<file path="config.mk">
export PLATFORM = asap7
export DESIGN_NAME = barrel_shifter_pipe
export DESIGN_NICKNAME = d
export VERILOG_FILES = /design/src/rtl/barrel_shifter_pipe.sv
export SDC_FILE = /design/constraint.sdc
export NUM_CORES = 1
export LEC_CHECK = 0
export BUFFER_PORTS_ARGS = -buffer_cell BUFx2_ASAP7_75t_R
export CAP_MARGIN = 25
export CORE_ASPECT_RATIO = 0.7
export CORE_MARGIN = 1.2
export CORE_UTILIZATION = 35
export CORNER = TC
export DETAILED_ROUTE_END_ITERATION = 16
export SYNTH_ARGS = -nofsm -noshare
export SYNTH_HDL_FRONTEND = slang
export SYNTH_SLANG_ARGS = --single-unit
</file>
<file path="constraint.sdc">
# times in ps, capacitances in fF
create_clock -name Clock -period 305 [get_ports Clock]
set_input_delay 45.75 -clock Clock [delete_from_list [all_inputs] [get_ports Clock]]
set_output_delay 45.75 -clock Clock [all_outputs]
set_load 3 [all_outputs]
</file>
<file path="src/rtl/barrel_shifter_pipe.sv">
// Pipelined multi-mode barrel shifter: one registered 2:1 MUX level per shift-amount bit,
// with a valid/ready handshake and a user tag that rides along with each operand.

module barrel_shifter_stage #(
    parameter int WIDTH  = 32,
    parameter int TAG_W  = 4,
    parameter int LEVELS = 5,
    parameter int K      = 0
) (
    input  logic              Clock,
    input  logic              ResetN,
    input  logic              adv,
    input  logic              prevValid,
    input  logic [WIDTH-1:0]  prevData,
    input  logic [LEVELS-1:0] prevAmt,
    input  logic              prevFill,
    input  logic [1:0]        prevMode,
    input  logic [TAG_W-1:0]  prevTag,
    output logic              nextValid,
    output logic [WIDTH-1:0]  nextData,
    output logic [LEVELS-1:0] nextAmt,
    output logic              nextFill,
    output logic [1:0]        nextMode,
    output logic [TAG_W-1:0]  nextTag
);
    localparam int D = 1 << K;
    localparam logic [WIDTH-1:0] LOW_MASK  = {{(WIDTH-D){1'b0}}, {D{1'b1}}};
    localparam logic [WIDTH-1:0] HIGH_MASK = {{D{1'b1}}, {(WIDTH-D){1'b0}}};

    logic [WIDTH-1:0] shifted;

    // SRA needs no special case: its fill bit already holds the original sign.
    always_comb begin
        shifted = prevData;
        if (prevAmt[K]) begin
            case (prevMode)
                2'b00:        shifted = (prevData << D) | (prevFill ? LOW_MASK : '0);
                2'b01, 2'b10: shifted = (prevData >> D) | (prevFill ? HIGH_MASK : '0);
                default:      shifted = (prevData << D) | (prevData >> (WIDTH - D));
            endcase
        end
    end

    always_ff @(posedge Clock or negedge ResetN) begin
        if (!ResetN) begin
            nextValid <= 1'b0;
            nextData  <= '0;
            nextAmt   <= '0;
            nextFill  <= 1'b0;
            nextMode  <= '0;
            nextTag   <= '0;
        end else if (adv) begin
            nextValid <= prevValid;
            nextData  <= shifted;
            nextAmt   <= prevAmt;
            nextFill  <= prevFill;
            nextMode  <= prevMode;
            nextTag   <= prevTag;
        end
    end
endmodule

module barrel_shifter_pipe #(
    parameter  int WIDTH  = 32,
    parameter  int TAG_W  = 4,
    localparam int LEVELS = $clog2(WIDTH)
) (
    input  logic              Clock,
    input  logic              ResetN,
    input  logic              InValid,
    output logic              InReady,
    input  logic [WIDTH-1:0]  In,
    input  logic [LEVELS-1:0] ShiftAmount,
    input  logic              ShiftIn,
    input  logic [1:0]        Mode,
    input  logic [TAG_W-1:0]  InTag,
    output logic              OutValid,
    input  logic              OutReady,
    output logic [WIDTH-1:0]  Out,
    output logic [TAG_W-1:0]  OutTag
);
    localparam logic [1:0] MODE_SRA = 2'b10;

    // Index 0 is the issue side; index k+1 is the register of stage k.
    logic [LEVELS:0]                 vldPipe;
    logic [LEVELS:0][WIDTH-1:0]      dataPipe;
    logic [LEVELS:0][LEVELS-1:0]     amtPipe;
    logic [LEVELS:0]                 fillPipe;
    logic [LEVELS:0][1:0]            modePipe;
    logic [LEVELS:0][TAG_W-1:0]      tagPipe;
    logic                            adv;

    assign vldPipe[0]  = InValid;
    assign dataPipe[0] = In;
    assign amtPipe[0]  = ShiftAmount;
    assign fillPipe[0] = (Mode == MODE_SRA) ? In[WIDTH-1] : ShiftIn;
    assign modePipe[0] = Mode;
    assign tagPipe[0]  = InTag;

    // Whole pipe moves in lockstep; a held result freezes every stage, bubbles included.
    assign OutValid = vldPipe[LEVELS];
    assign Out      = dataPipe[LEVELS];
    assign OutTag   = tagPipe[LEVELS];
    assign InReady  = OutReady | ~OutValid;
    assign adv      = InReady;

    for (genvar k = 0; k < LEVELS; k++) begin : gStage
        barrel_shifter_stage #(
            .WIDTH(WIDTH), .TAG_W(TAG_W), .LEVELS(LEVELS), .K(k)
        ) uStage (
            .Clock    (Clock),
            .ResetN   (ResetN),
            .adv      (adv),
            .prevValid(vldPipe[k]),
            .prevData (dataPipe[k]),
            .prevAmt  (amtPipe[k]),
            .prevFill (fillPipe[k]),
            .prevMode (modePipe[k]),
            .prevTag  (tagPipe[k]),
            .nextValid(vldPipe[k+1]),
            .nextData (dataPipe[k+1]),
            .nextAmt  (amtPipe[k+1]),
            .nextFill (fillPipe[k+1]),
            .nextMode (modePipe[k+1]),
            .nextTag  (tagPipe[k+1])
        );
    end

    // Control fields have no consumer past the last stage.
    logic unusedTail;
    assign unusedTail = ^{amtPipe[LEVELS], fillPipe[LEVELS], modePipe[LEVELS]};
endmodule
</file>
[Yosys cells after proc, flatten, opt, wreduce, memory -nomap -nowiden]
Cells that the tools add are included.
Word-level totals
  register bits after elaboration: 217
  output and inout port bits: 38
  word-level logic and storage cells: 85
Cells by class
  equal/unequal tests: 10
  mux-type cells: 21
  bitwise gates (word level): 17
  reductions and logical operators: 10
Operators by type and width (count)
  32-bit two-way mux: 10
  32-bit case mux with 2 select lines: 5
  32-bit OR: 5
  16-bit by 32-bit OR with 32-bit output: 1
  24-bit by 32-bit OR with 32-bit output: 1
  28-bit by 32-bit OR with 32-bit output: 1
  30-bit by 32-bit OR with 32-bit output: 1
  31-bit by 32-bit OR with 32-bit output: 1
  32-bit by 1-bit OR with 32-bit output: 1
  32-bit by 16-bit OR with 32-bit output: 1
  32-bit by 2-bit OR with 32-bit output: 1
  32-bit by 4-bit OR with 32-bit output: 1
  32-bit by 8-bit OR with 32-bit output: 1
  16-bit two-way mux: 1
  2-bit by 1-bit == test with 1-bit output, second input constant: 5
  2-bit == test, second input constant: 5
  2-bit zero test: 5
  2-bit OR reduction: 5
  8-bit two-way mux: 1
  4-bit two-way mux: 1
  1-bit two-way mux: 2
  2-bit two-way mux: 1
  1-bit NOT: 1
  1-bit OR: 1

[Longest topological paths before layout]
Gate-level depths: netlist of run 1.
  word-level depth: 6
  gate-level depth with buffers: 6
  depth with buffers taken out: 5

[Cells and area by module]
From an unflattened synthesis of run 1, not the netlist that was laid out.
Unflattened totals
  cells, all modules: 1472
  area, all modules: 191.596 µm²
By module, submodules not included
  barrel_shifter_stage at gStage[0].uStage: times used 1, cells each 309, area each 39.351 µm²
  barrel_shifter_stage at gStage[2].uStage: times used 1, cells each 301, area each 39.206 µm²
  barrel_shifter_stage at gStage[1].uStage: times used 1, cells each 304, area each 39.089 µm²
  barrel_shifter_stage at gStage[3].uStage: times used 1, cells each 297, area each 38.695 µm²
  barrel_shifter_stage at gStage[4].uStage: times used 1, cells each 255, area each 34.788 µm²
  barrel_shifter_pipe: times used 1, cells each 6, area each 0.467 µm²

[Worst setup path before layout of run 1]
OpenSTA, ideal clock, no wires.
  kind: reg-to-output
  start point: register gStage[4].uStage.nextValid
  end point: output port InReady
  arrival time: 211.2 ps
  required time: 259.2 ps
  path slack: 48.0 ps
  stages on the path, launching flop included: 6
  path buffers: 3
  cell sequence: DFFASRHQNx1 -> NOR2x2 -> INVx2 -> BUFx2 -> BUFx3 -> BUFx3
Between the ends
  word-level cells in the longest chain between the ends: 2
Ends and longest elaborated chain
  from (decl): line 19  | output logic nextValid,
  from (signal assigned): line 53  | nextValid <= prevValid;
  1-bit NOT: line 104  | assign InReady = OutReady | ~OutValid;
  1-bit OR: line 104
  to (decl): line 71  | output logic InReady,
Every way passes these cells.

[Worst setup path after layout of run 1]
  start point: register gStage[4].uStage.nextValid
  end point: register gStage[4].uStage.nextData[13]
Between the ends
  word-level cells in the longest chain between the ends: 2
Ends and longest elaborated chain
  1-bit NOT: line 104
  1-bit OR: line 104
  to (signal assigned): line 54  | nextData <= shifted;
  to (decl): line 20  | output logic [WIDTH-1:0] nextData,
Every way passes these cells.
A chain may end at the register's enable or synchronous reset.

==> impl_metrics.toml, run 1 <==
[pwr]
p_per_area_nw_per_um2 = 23500
p_leak_nw = 119
irDropWorstVdd_v = 0.00762

[logic_synthesis]
ys_warn_count = 1
ys_types = 28
synth-simple-area-share_pct = 15.7
avgSynthCellArea_um2 = 0.139
synth-seq-cells = 207
synth_xor_area_share_pct = 0.557
synth_compound_area_share_pct = 28.4
syn_inst = 1258
seq_area_frac_synth_pct = 44.7
syn_area_um2 = 175
synthAdderAreaFrac_pct = 0
synth_comb_area_leader = "compound AO/OA/AOI/OAI gates"

[die]
fp.dieH_um = 21.1
dieArea_um2 = 616
core-area_um2 = 490
num_rows = 68
die_x_um = 29.2
start_util_pct = 35.8
pin_count = 86

[placed_design]
port_buffers = 85
placed_cells = 1622
post-place-ws_ps = 33.3
gp_congestion = 0.560
dp_hpwl_um = 2910

[detailed_routing]
dr.pass1.iters = 4
wl_m4_um = 344
vias_per_cell = 7.46
wl_um = 4060
dr_total_vias = 12400
routed-wl-m3_um = 1940
drc_errors = 0
antenna_left = 0
wirelength_m2_um = 1700
highest_layer = "M5"
wl_per_cell_um = 2.44
drt_iter0_markers = 414

[cts]
cts.sinks = 207
clk_latency_ps = 80
path_clk_slew_ps = 17
cts_tree = "done"
clock-root-buffer = "BUFx8"
cts_max_level = 1
cts.path.max_buffers = 3
numCtsBuffers = 13
cts_resized = 0

[timing]
max_clock_freq_ghz = 3.48
final_max_slew_viol_count = 0
setup_viol = 0
tightest_slew_ps = 178
finalCritPeriodShare_pct = 94.3
fin_tns_setup_ps = 0
setup_slack_ps = 17.4
rsz0062_at_grt = "no"
fin_skew_ps = 6.48
slew_headroom_pct = 44.5
period_needed_ps = 288
hold_violations = 0

[flow_run]
drv_cap = 0

[worst_hold_path]
whs_endpoint = "gStage[0].uStage.nextData[11]$_DFFE_PN0P_"
holdPathStages = 3
min_path_type = "input port to flop"
worstHoldStart = "In[11]"

[run_status]
outcome = "completed"

[worst_setup_path]
crit_family = "flip-flops"
cp_data_required_time_ps = 360
path_max_fanout = 60
cp_num_buf_inv = 2
startpoint_type = "flop"
crit_path_max_incr_delay_ps = 72
rr_startpoint = "gStage[4].uStage.nextValid$_DFFE_PN0P_"
setup.worst_path.class = "flop to flop"
rrSetupSlack_ps = 17
crit_path_end_kind = "flop"
r2r-end = "gStage[4].uStage.nextData[13]$_DFFE_PN0P_"
crit_chain = "NOR2x2 -> BUFx3 -> BUFx10 -> AO21x1 -> OAI22x1"
cp_slowest_cell = "DFFASRHQNx1"
worst_ep_arrival_time_ps = 342
r2r_cells = 5

[grt]
grt_pass1_vias = 11100
grt_pass1_wl_um = 6260
grt_overflow = 0
grt_max_degree = 75
track_usage_pct = 7.73

[layout]
fillerInstances = 2488
drive_gt1_share_pct = 25.8
final_util_pct = 40.0
diodes = 0
final_cell_count_no_fill = 1663
fin_nets = 1534
syn2layout_area_growth_pct = 11.8
==> repair_timing <==
action | 4_1_cts | 5_1_grt
hold buffers | 16 | 3
setup buffers | 0 | 1
endpoints found under the setup margin | 0 | 1
endpoints found under the hold margin | 48 | 3
==> cells by family (layout without fill, tap and decap cells) <==
family | Yosys count | in the layout
xor gates and xnor gates | 6 | 6
DFF | 207 | 207
and+or+nand+nor | 315 | 315
AOI/OAI and AO/OA | 416 | 416
buffers and inverters | 313 | 341
other | 1 | 207
==> per-layer routing <==
| metal | up-vias | track usage [%] |
|---|---|---|
| M1 | 4568 | - |
| M7 | - | 0 |
| M2 | 7078 | 20.1 |
| M5 | 0 | 0.978 |
| M6 | 0 | 0 |
| M3 | 691 | 15.0 |
| M4 | 72 | 1.54 |
==> registers in the layout, summed over array words and instances (netlist names) <==
| signal | count |
|---|---|
| gStage.uStage.nextData | 160 |
| gStage.uStage.nextFill | 4 |
| gStage.uStage.nextAmt | 10 |
| gStage.uStage.nextTag | 20 |
| gStage.uStage.nextMode | 8 |
| gStage.uStage.nextValid | 5 |
==> cell type report <==
cell class                      instances  area (µm²)  share of cell area (%)
Inverter                              177        7.81                    3.99
Timing Repair Buffer                  143        12.1                    6.20
Clock inverter                          3       0.481                   0.245
Clock buffer                           18        4.56                    2.33
Multi-Input combinational cell        737        78.5                    40.0
Tap cell                              171        4.99                    2.54
Tie cell                              207        9.05                    4.62
Sequential cell                       207        78.5                    40.0
==> worst max-delay path by stage <==
stage	start	cells after the start	slack (ps)	end
6_report	gStage[4].uStage.nextValid$_DFFE_PN0P_	5	17	gStage[4].uStage.nextData[13]$_DFFE_PN0P_
5_1_grt	gStage[4].uStage.nextValid$_DFFE_PN0P_	3	9	InReady
4_1_cts	gStage[4].uStage.nextValid$_DFFE_PN0P_	3	0.3	InReady
3_5_place_dp	gStage[4].uStage.nextValid$_DFFE_PN0P_	5	33	gStage[3].uStage.nextData[24]$_DFFE_PN0P_
3_3_place_gp	gStage[4].uStage.nextValid$_DFFE_PN0P_	5	40	gStage[3].uStage.nextData[29]$_DFFE_PN0P_
2_1_floorplan	gStage[4].uStage.nextValid$_DFFE_PN0P_	5	48	InReady
==> cells in the mapped netlist (all sizes together) <==
| library cell | count | area [µm²] |
|---|---|---|
| AND2 | 60 | 5.25 |
| AND3 | 123 | 10.8 |
| AO21 | 65 | 5.69 |
| AO22 | 22 | 2.89 |
| AO221 | 104 | 15.2 |
| AOI21 | 30 | 3.50 |
| AOI211 | 17 | 2.97 |
| AOI22 | 8 | 1.17 |
| BUF | 136 | 10.6 |
| DFFASRHQN | 207 | 78.5 |
| INV | 177 | 7.76 |
| NAND2 | 103 | 9.01 |
| NOR2 | 12 | 1.11 |
| OA21 | 123 | 12.6 |
| OA211 | 30 | 3.50 |
| OAI21 | 1 | 0.117 |
| OAI22 | 16 | 2.33 |
| OR2 | 1 | 0.0875 |
| OR3 | 16 | 1.40 |
| TIEHI | 1 | 0.0437 |
| XNOR2 | 4 | 0.656 |
| XOR2 | 2 | 0.321 |
==> layout by cell type, fill, tap and decap left out, types with 16 or more instances in the layout <==
cell and count:
BUFx3 23, DFFASRHQNx1 207, AND2x2 60, OA211x2 30
AO22x1 22, TIEHIx1 207, BUFx2 104, OA21x2 123
INVx1 176, AO21x1 65, AO221x1 104, OAI22x1 16
AND3x1 123, AOI211x1 17, NAND2x1 103, AOI21x1 30
OR3x1 16
==> stage by stage <==
| step | area (µm²) | hold slack (ps) | total power (W) |
|---|---|---|---|
| CTS | 196 | 0.101 | 0.00463 |
| finish | 196 | 4.25 | 0.00461 |
| global route | 196 | 0.0516 | 0.00480 |
| floorplan | 184 | 24.6 | 0.00370 |
| global placement | 189 | 55.8 | 0.00401 |
| detailed placement | 189 | 56.0 | 0.00402 |
==> worst register-to-register path: stages, from the launching register on <==
cell and delay (ps):
DFFASRHQNx1 72, NOR2x2 27, BUFx3 32, BUFx10 32, AO21x1 85, OAI22x1 16
==> power breakdown <==
group | leakage, nW | internal [W] | switching (W)
sequential | 36.1 | 0.00130 | 0.000294
combinational | 75.4 | 0.00114 | 0.00127
clock | 7.31 | 0.000317 | 0.000287
total | 119 | 0.00276 | 0.00186
No activity file was read; power rests on OpenSTA's default activity.
==> run 2: changes to the inputs <==
Settings changed: PLACE_DENSITY_LB_ADDON set to 0.3.
==> run 2 against run 1 <==
Compared with the run above: the flow now finishes with violations (setup timing); non-clock buffer count up 5; sequential power about the same; clock skew up 0.25 ps; total power down 0.15%; sequential share of layout area about the same; worst hold slack worse by 1.7 ps; fmax down 11%; critical path type unchanged; highest routed layer unchanged.
==> impl_metrics.toml, run 2 (same netlist as run 1, synthesis figures left out) <==
[die]
core-area_um2 = 490
pin_count = 86
fp.dieH_um = 21.1
num_rows = 68
dieArea_um2 = 616
die_x_um = 29.2
start_util_pct = 35.8

[grt]
grt_pass1_vias = 11000
grt_max_degree = 79
grt_overflow = 0
grt_pass1_wl_um = 6280
track_usage_pct = 7.70

[worst_setup_path]
path_max_fanout = 63
cp_data_required_time_ps = 363
setup.worst_path.class = "flop to flop"
worst_ep_arrival_time_ps = 382
crit_path_max_incr_delay_ps = 68
cp_slowest_cell = "DFFASRHQNx1"
crit_chain = "NOR2x2 -> INVx6 -> BUFx3 -> BUFx6f -> OA21x2 -> AO22x1"
startpoint_type = "flop"
crit_path_end_kind = "flop"

[detailed_routing]
vias_per_cell = 7.54
wirelength_m2_um = 1770
highest_layer = "M5"
drt_iter0_markers = 403
dr.pass1.iters = 4
wl_m4_um = 326
wl_per_cell_um = 2.44
dr_total_vias = 12600
drc_errors = 0
routed-wl-m3_um = 1900
wl_um = 4060
antenna_left = 0

[placed_design]
dp_hpwl_um = 2940
gp_congestion = 0.567
port_buffers = 85
dpl_cell_area_um2 = 189

[timing]
fin_tns_setup_ps = -210
hold_violations = 0
setup_slack_ps = -18.7
max_clock_freq_ghz = 3.09
final_max_slew_viol_count = 0
period_needed_ps = 324
slew_headroom_pct = 24.7
finalCritPeriodShare_pct = 106
fin_skew_ps = 6.73
setup_viol = 20
whs_ps = 2.56
tightest_slew_ps = 241

[pwr]
p_total_w = 0.00461
pwr-share-clk_pct = 12.7
combPwrFrac_pct = 52.8
irDropWorstVdd_v = 0.00776
p_leak_nw = 119
internal_power_w = 0.00275
p_seq_share_pct = 34.6
p_sw_w = 0.00185
p_sw_share_pct = 40.3
p_per_area_nw_per_um2 = 23500

[cts]
clock-root-buffer = "BUFx8"
clk_latency_ps = 82
cts_tree = "done"
cts.sinks = 207
cts_max_level = 1
numCtsBuffers = 13
path_clk_slew_ps = 16
cts.path.max_buffers = 3

[layout]
largest_reg_flops = 160
reg_top3 = "gStage.uStage.nextData x160, gStage.uStage.nextTag x20, gStage.uStage.nextAmt x10"
fin_nets = 1539
top_register = "gStage.uStage.nextData"
drive_gt1_share_pct = 26.0
diodes = 0
syn2layout_area_growth_pct = 11.8
fillerInstances = 2406
multi_input_area_um2 = 78.5
fin_area_um2 = 196
mostFrequentLayoutCells = "DFFASRHQNx1 (207), TIEHIx1 (207), INVx1 (176)"
seq_area_um2 = 78.5

[worst_hold_path]
min_path_type = "input port to flop"

[run_status]
outcome = "complete, but fails checks"
violations = "setup timing"

[flow_run]
drv_cap = 0
run 2: critical path, delay by kind of cell (launching register included):
family                 cells  cell delay [ps]
AOI/OAI and AO/OA          2               69
buffers and inverters      3               65
DFF                        1               68
and+or+nand+nor            1               24
run 2: final cells by class:
cell class,instances,area share (%)
tie,207,4.62
clock buffer,18,2.25
sequential,207,40.0
multi-input combinational,737,40.0
timing repair buffer,148,6.46
clock inverter,2,0.0892
inverter,177,3.99
tap,171,2.54
run 2: final timing paths:
check                                                        start                                        end  cells after the start  slack, ps
setup / recovery            gStage[4].uStage.nextValid$_DFFE_PN0P_   gStage[3].uStage.nextData[3]$_DFFE_PN0P_                      6        -19
min in group asynchronous                                   ResetN  gStage[2].uStage.nextData[10]$_DFFE_PN0P_                      3         10
max in group asynchronous                                   ResetN  gStage[0].uStage.nextData[15]$_DFFE_PN0P_                      4        200
hold reg to reg            gStage[2].uStage.nextTag[2]$_DFFE_PN0P_    gStage[3].uStage.nextTag[2]$_DFFE_PN0P_                      1         52
hold / removal                                            InTag[2]    gStage[0].uStage.nextTag[2]$_DFFE_PN0P_                      3          3
setup reg to reg            gStage[4].uStage.nextValid$_DFFE_PN0P_   gStage[3].uStage.nextData[3]$_DFFE_PN0P_                      6        -19
run 2: metal layers:
layer  track usage (%)  up-vias
M5               0.907        0
M3                14.5      709
M2                20.5     7217
M6                   0        0
M4                1.72       71
M1                   -     4577
M7                   0        -
run 2: metrics by stage:
stage	instances	setup slack, ps	utilization (%)
after global routing	1667	-0.799	40.0
after CTS	1661	0.279	39.9
after detailed placement	1620	32.4	38.6
after floorplan	1464	48.0	-
after global placement	1620	35.5	38.6
final	1667	-18.7	40.0
run 2: timing repair:
action / 4_1_cts / 5_1_grt
endpoints found under the hold margin: 51 / 3
hold buffers: 19 / 3
cloned: 0 / 0
pin swaps: 1 / 1
endpoints found under the setup margin: 1 / 1
setup buffers: 2 / 3
resized for setup: 4 / 3
run 2: power groups by stage:
stage,Clock [W],Combinational (W),Sequential (W)
3_5_place_dp,0,0.00241,0.00161
3_3_place_gp,0,0.00240,0.00161
4_1_cts,0.000590,0.00242,0.00160
2_1_floorplan,0,0.00214,0.00155
5_1_grt,0.000615,0.00255,0.00162
6_report,0.000583,0.00243,0.00159
==> run 3: changes to the inputs <==
Settings changed: HOLD_SLACK_MARGIN set to 15.0, RECOVER_POWER set to 100.
==> run 3 against run 2 <==
Compared with the run above: the run still ends with setup timing unresolved; critical path depth unchanged; clock skew about the same; clock-buffer cell count unchanged; critical endpoint unchanged; highest routed layer unchanged.
==> impl_metrics.toml, run 3 (same netlist as run 1, synthesis figures left out) <==
[pwr]
p_total_w = 0.00463
p_leak_nw = 122
p_per_area_nw_per_um2 = 23200
irDropWorstVdd_v = 0.00775

[run_status]
outcome = "complete, but fails checks"
violations = "setup timing"

[layout]
final_cell_count_no_fill = 1718
drive_gt1_share_pct = 28.4
reg_top3 = "gStage.uStage.nextData x160, gStage.uStage.nextTag x20, gStage.uStage.nextAmt x10"
diodes = 0
syn2layout_area_growth_pct = 13.8
fillerInstances = 2415
largest_reg_flops = 160
fin_nets = 1590
top_register = "gStage.uStage.nextData"
mostFrequentLayoutCells = "DFFASRHQNx1 (207), TIEHIx1 (207), INVx1 (176)"

[timing]
slew_headroom_pct = 33.6
fin_skew_ps = 6.72
final_max_slew_viol_count = 0
finalCritPeriodShare_pct = 103
period_needed_ps = 315
whs_ps = 17.8
setup_viol = 13
hold_violations = 0
max_clock_freq_ghz = 3.18
tightest_slew_ps = 213
setup_slack_ps = -9.52

[grt]
track_usage_pct = 7.81
grt_overflow = 0
grt_pass1_wl_um = 6370
grt_pass1_vias = 11300
grt_max_degree = 79

[die]
start_util_pct = 35.8
core-area_um2 = 490
dieArea_um2 = 616
fp.dieH_um = 21.1
die_x_um = 29.2
pin_count = 86
num_rows = 68

[worst_setup_path]
path_max_fanout = 63
startpoint_type = "flop"
cp_data_required_time_ps = 363
crit_path_end_kind = "flop"
r2r_cells = 6
setup.worst_path.class = "flop to flop"
critPathCapture = "gStage[3].uStage.nextData[3]$_DFFE_PN0P_"
worst_ep_arrival_time_ps = 373
startpoint = "gStage[4].uStage.nextValid$_DFFE_PN0P_"
r2r-end = "gStage[3].uStage.nextData[3]$_DFFE_PN0P_"
rr_startpoint = "gStage[4].uStage.nextValid$_DFFE_PN0P_"
rrSetupSlack_ps = -10

[detailed_routing]
wl_per_cell_um = 2.39
routed-wl-m3_um = 1920
wl_m4_um = 354
dr_total_vias = 12900
drt_iter0_markers = 419
highest_layer = "M5"
wirelength_m2_um = 1760
dr.pass1.iters = 4
antenna_left = 0
wl_um = 4110
drc_errors = 0
vias_per_cell = 7.48

[worst_hold_path]
min_path_type = "input port to flop"
worstHoldStart = "InTag[0]"

[cts]
cts.sinks = 207
path_clk_slew_ps = 17
clk_latency_ps = 81
cts_tree = "done"
cts_max_level = 1
clock-root-buffer = "BUFx8"
numCtsBuffers = 13
cts.path.max_buffers = 3

[flow_run]
drv_cap = 0

[placed_design]
port_buffers = 85
placed_cells = 1620
dp_hpwl_um = 2940
gp_congestion = 0.567
==> run 3: cell count changes in the layout (fill, tap and decap cells not counted) <==
| cell | delta |
|---|---|
| BUFx2 | +58 |
| BUFx5 | -1 |
| BUFx6f | -2 |
| BUFx3 | -4 |
==> run 3: how the worst min path moves through the flow <==
| stage | to | slack [ps] | cells past startpoint |
|---|---|---|---|
| 4_1_cts | gStage[0].uStage.nextData[31]$_DFFE_PN0P_ | 15 | 4 |
| 5_1_grt | gStage[0].uStage.nextTag[0]$_DFFE_PN0P_ | 16 | 4 |
| 3_5_place_dp | gStage[4].uStage.nextValid$_DFFE_PN0P_ | 55 | 1 |
| 2_1_floorplan | gStage[0].uStage.nextAmt[1]$_DFFE_PN0P_ | 25 | 0 |
| 3_3_place_gp | gStage[4].uStage.nextValid$_DFFE_PN0P_ | 55 | 1 |
| 6_report | gStage[0].uStage.nextTag[0]$_DFFE_PN0P_ | 18 | 4 |
==> run 3: metal layers <==
metal	vias up	GRT usage [%]
M7	-	0
M6	0	0
M5	0	0.978
M4	73	1.79
M3	760	14.8
M2	7342	20.6
M1	4679	-
==> run 3: cell type report <==
class                      count  area [µm²]  share of cell area, %
inverter                     177        7.81                   3.92
tap                          171        4.99                   2.50
multi-input combinational    737        78.5                   39.3
clock inverter                 2       0.175                 0.0877
sequential                   207        78.5                   39.3
timing repair buffer         199        16.1                   8.09
clock buffer                  18        4.40                   2.21
tie                          207        9.05                   4.54
==> run 3: where the power goes <==
part / leakage, nW / total [W] / switching (W) / internal [W]
combinational: 79.1 / 0.00246 / 0.00129 / 0.00117
clock: 6.89 / 0.000584 / 0.000282 / 0.000302
sequential: 36.1 / 0.00159 / 0.000293 / 0.00130
total: 122 / 0.00463 / 0.00186 / 0.00277
==> run 3: worst max-delay path: stages (launching register included) <==
cell and delay (ps):
DFFASRHQNx1 68, NOR2x2 24, INVx6 13, BUFx3 24, BUFx6f 32, OA21x2 45, AO22x1 23
==> run 3: through the flow <==
step | utilization, % | cell area (µm²) | worst slack (ps) | setup TNS [ps]
after CTS | 40.7 | 199 | 0.279 | 0
after global routing | 40.7 | 200 | -0.799 | -0.799
after global placement | 38.6 | 189 | 35.5 | 0
after detailed placement | 38.6 | 189 | 32.4 | 0
after floorplan | - | 184 | 48.0 | 0
final | 40.7 | 200 | -9.52 | -53.6
==> run 3: what timing repair did <==
| item | in CTS | in global routing |
|---|---|---|
| hold buffers | 73 | 0 |
| pin swaps | 1 | 1 |
| hold endpoints to repair | 81 | 0 |
| setup endpoints to repair | 1 | 1 |
| resized for setup | 4 | 3 |
| setup buffers | 2 | 3 |
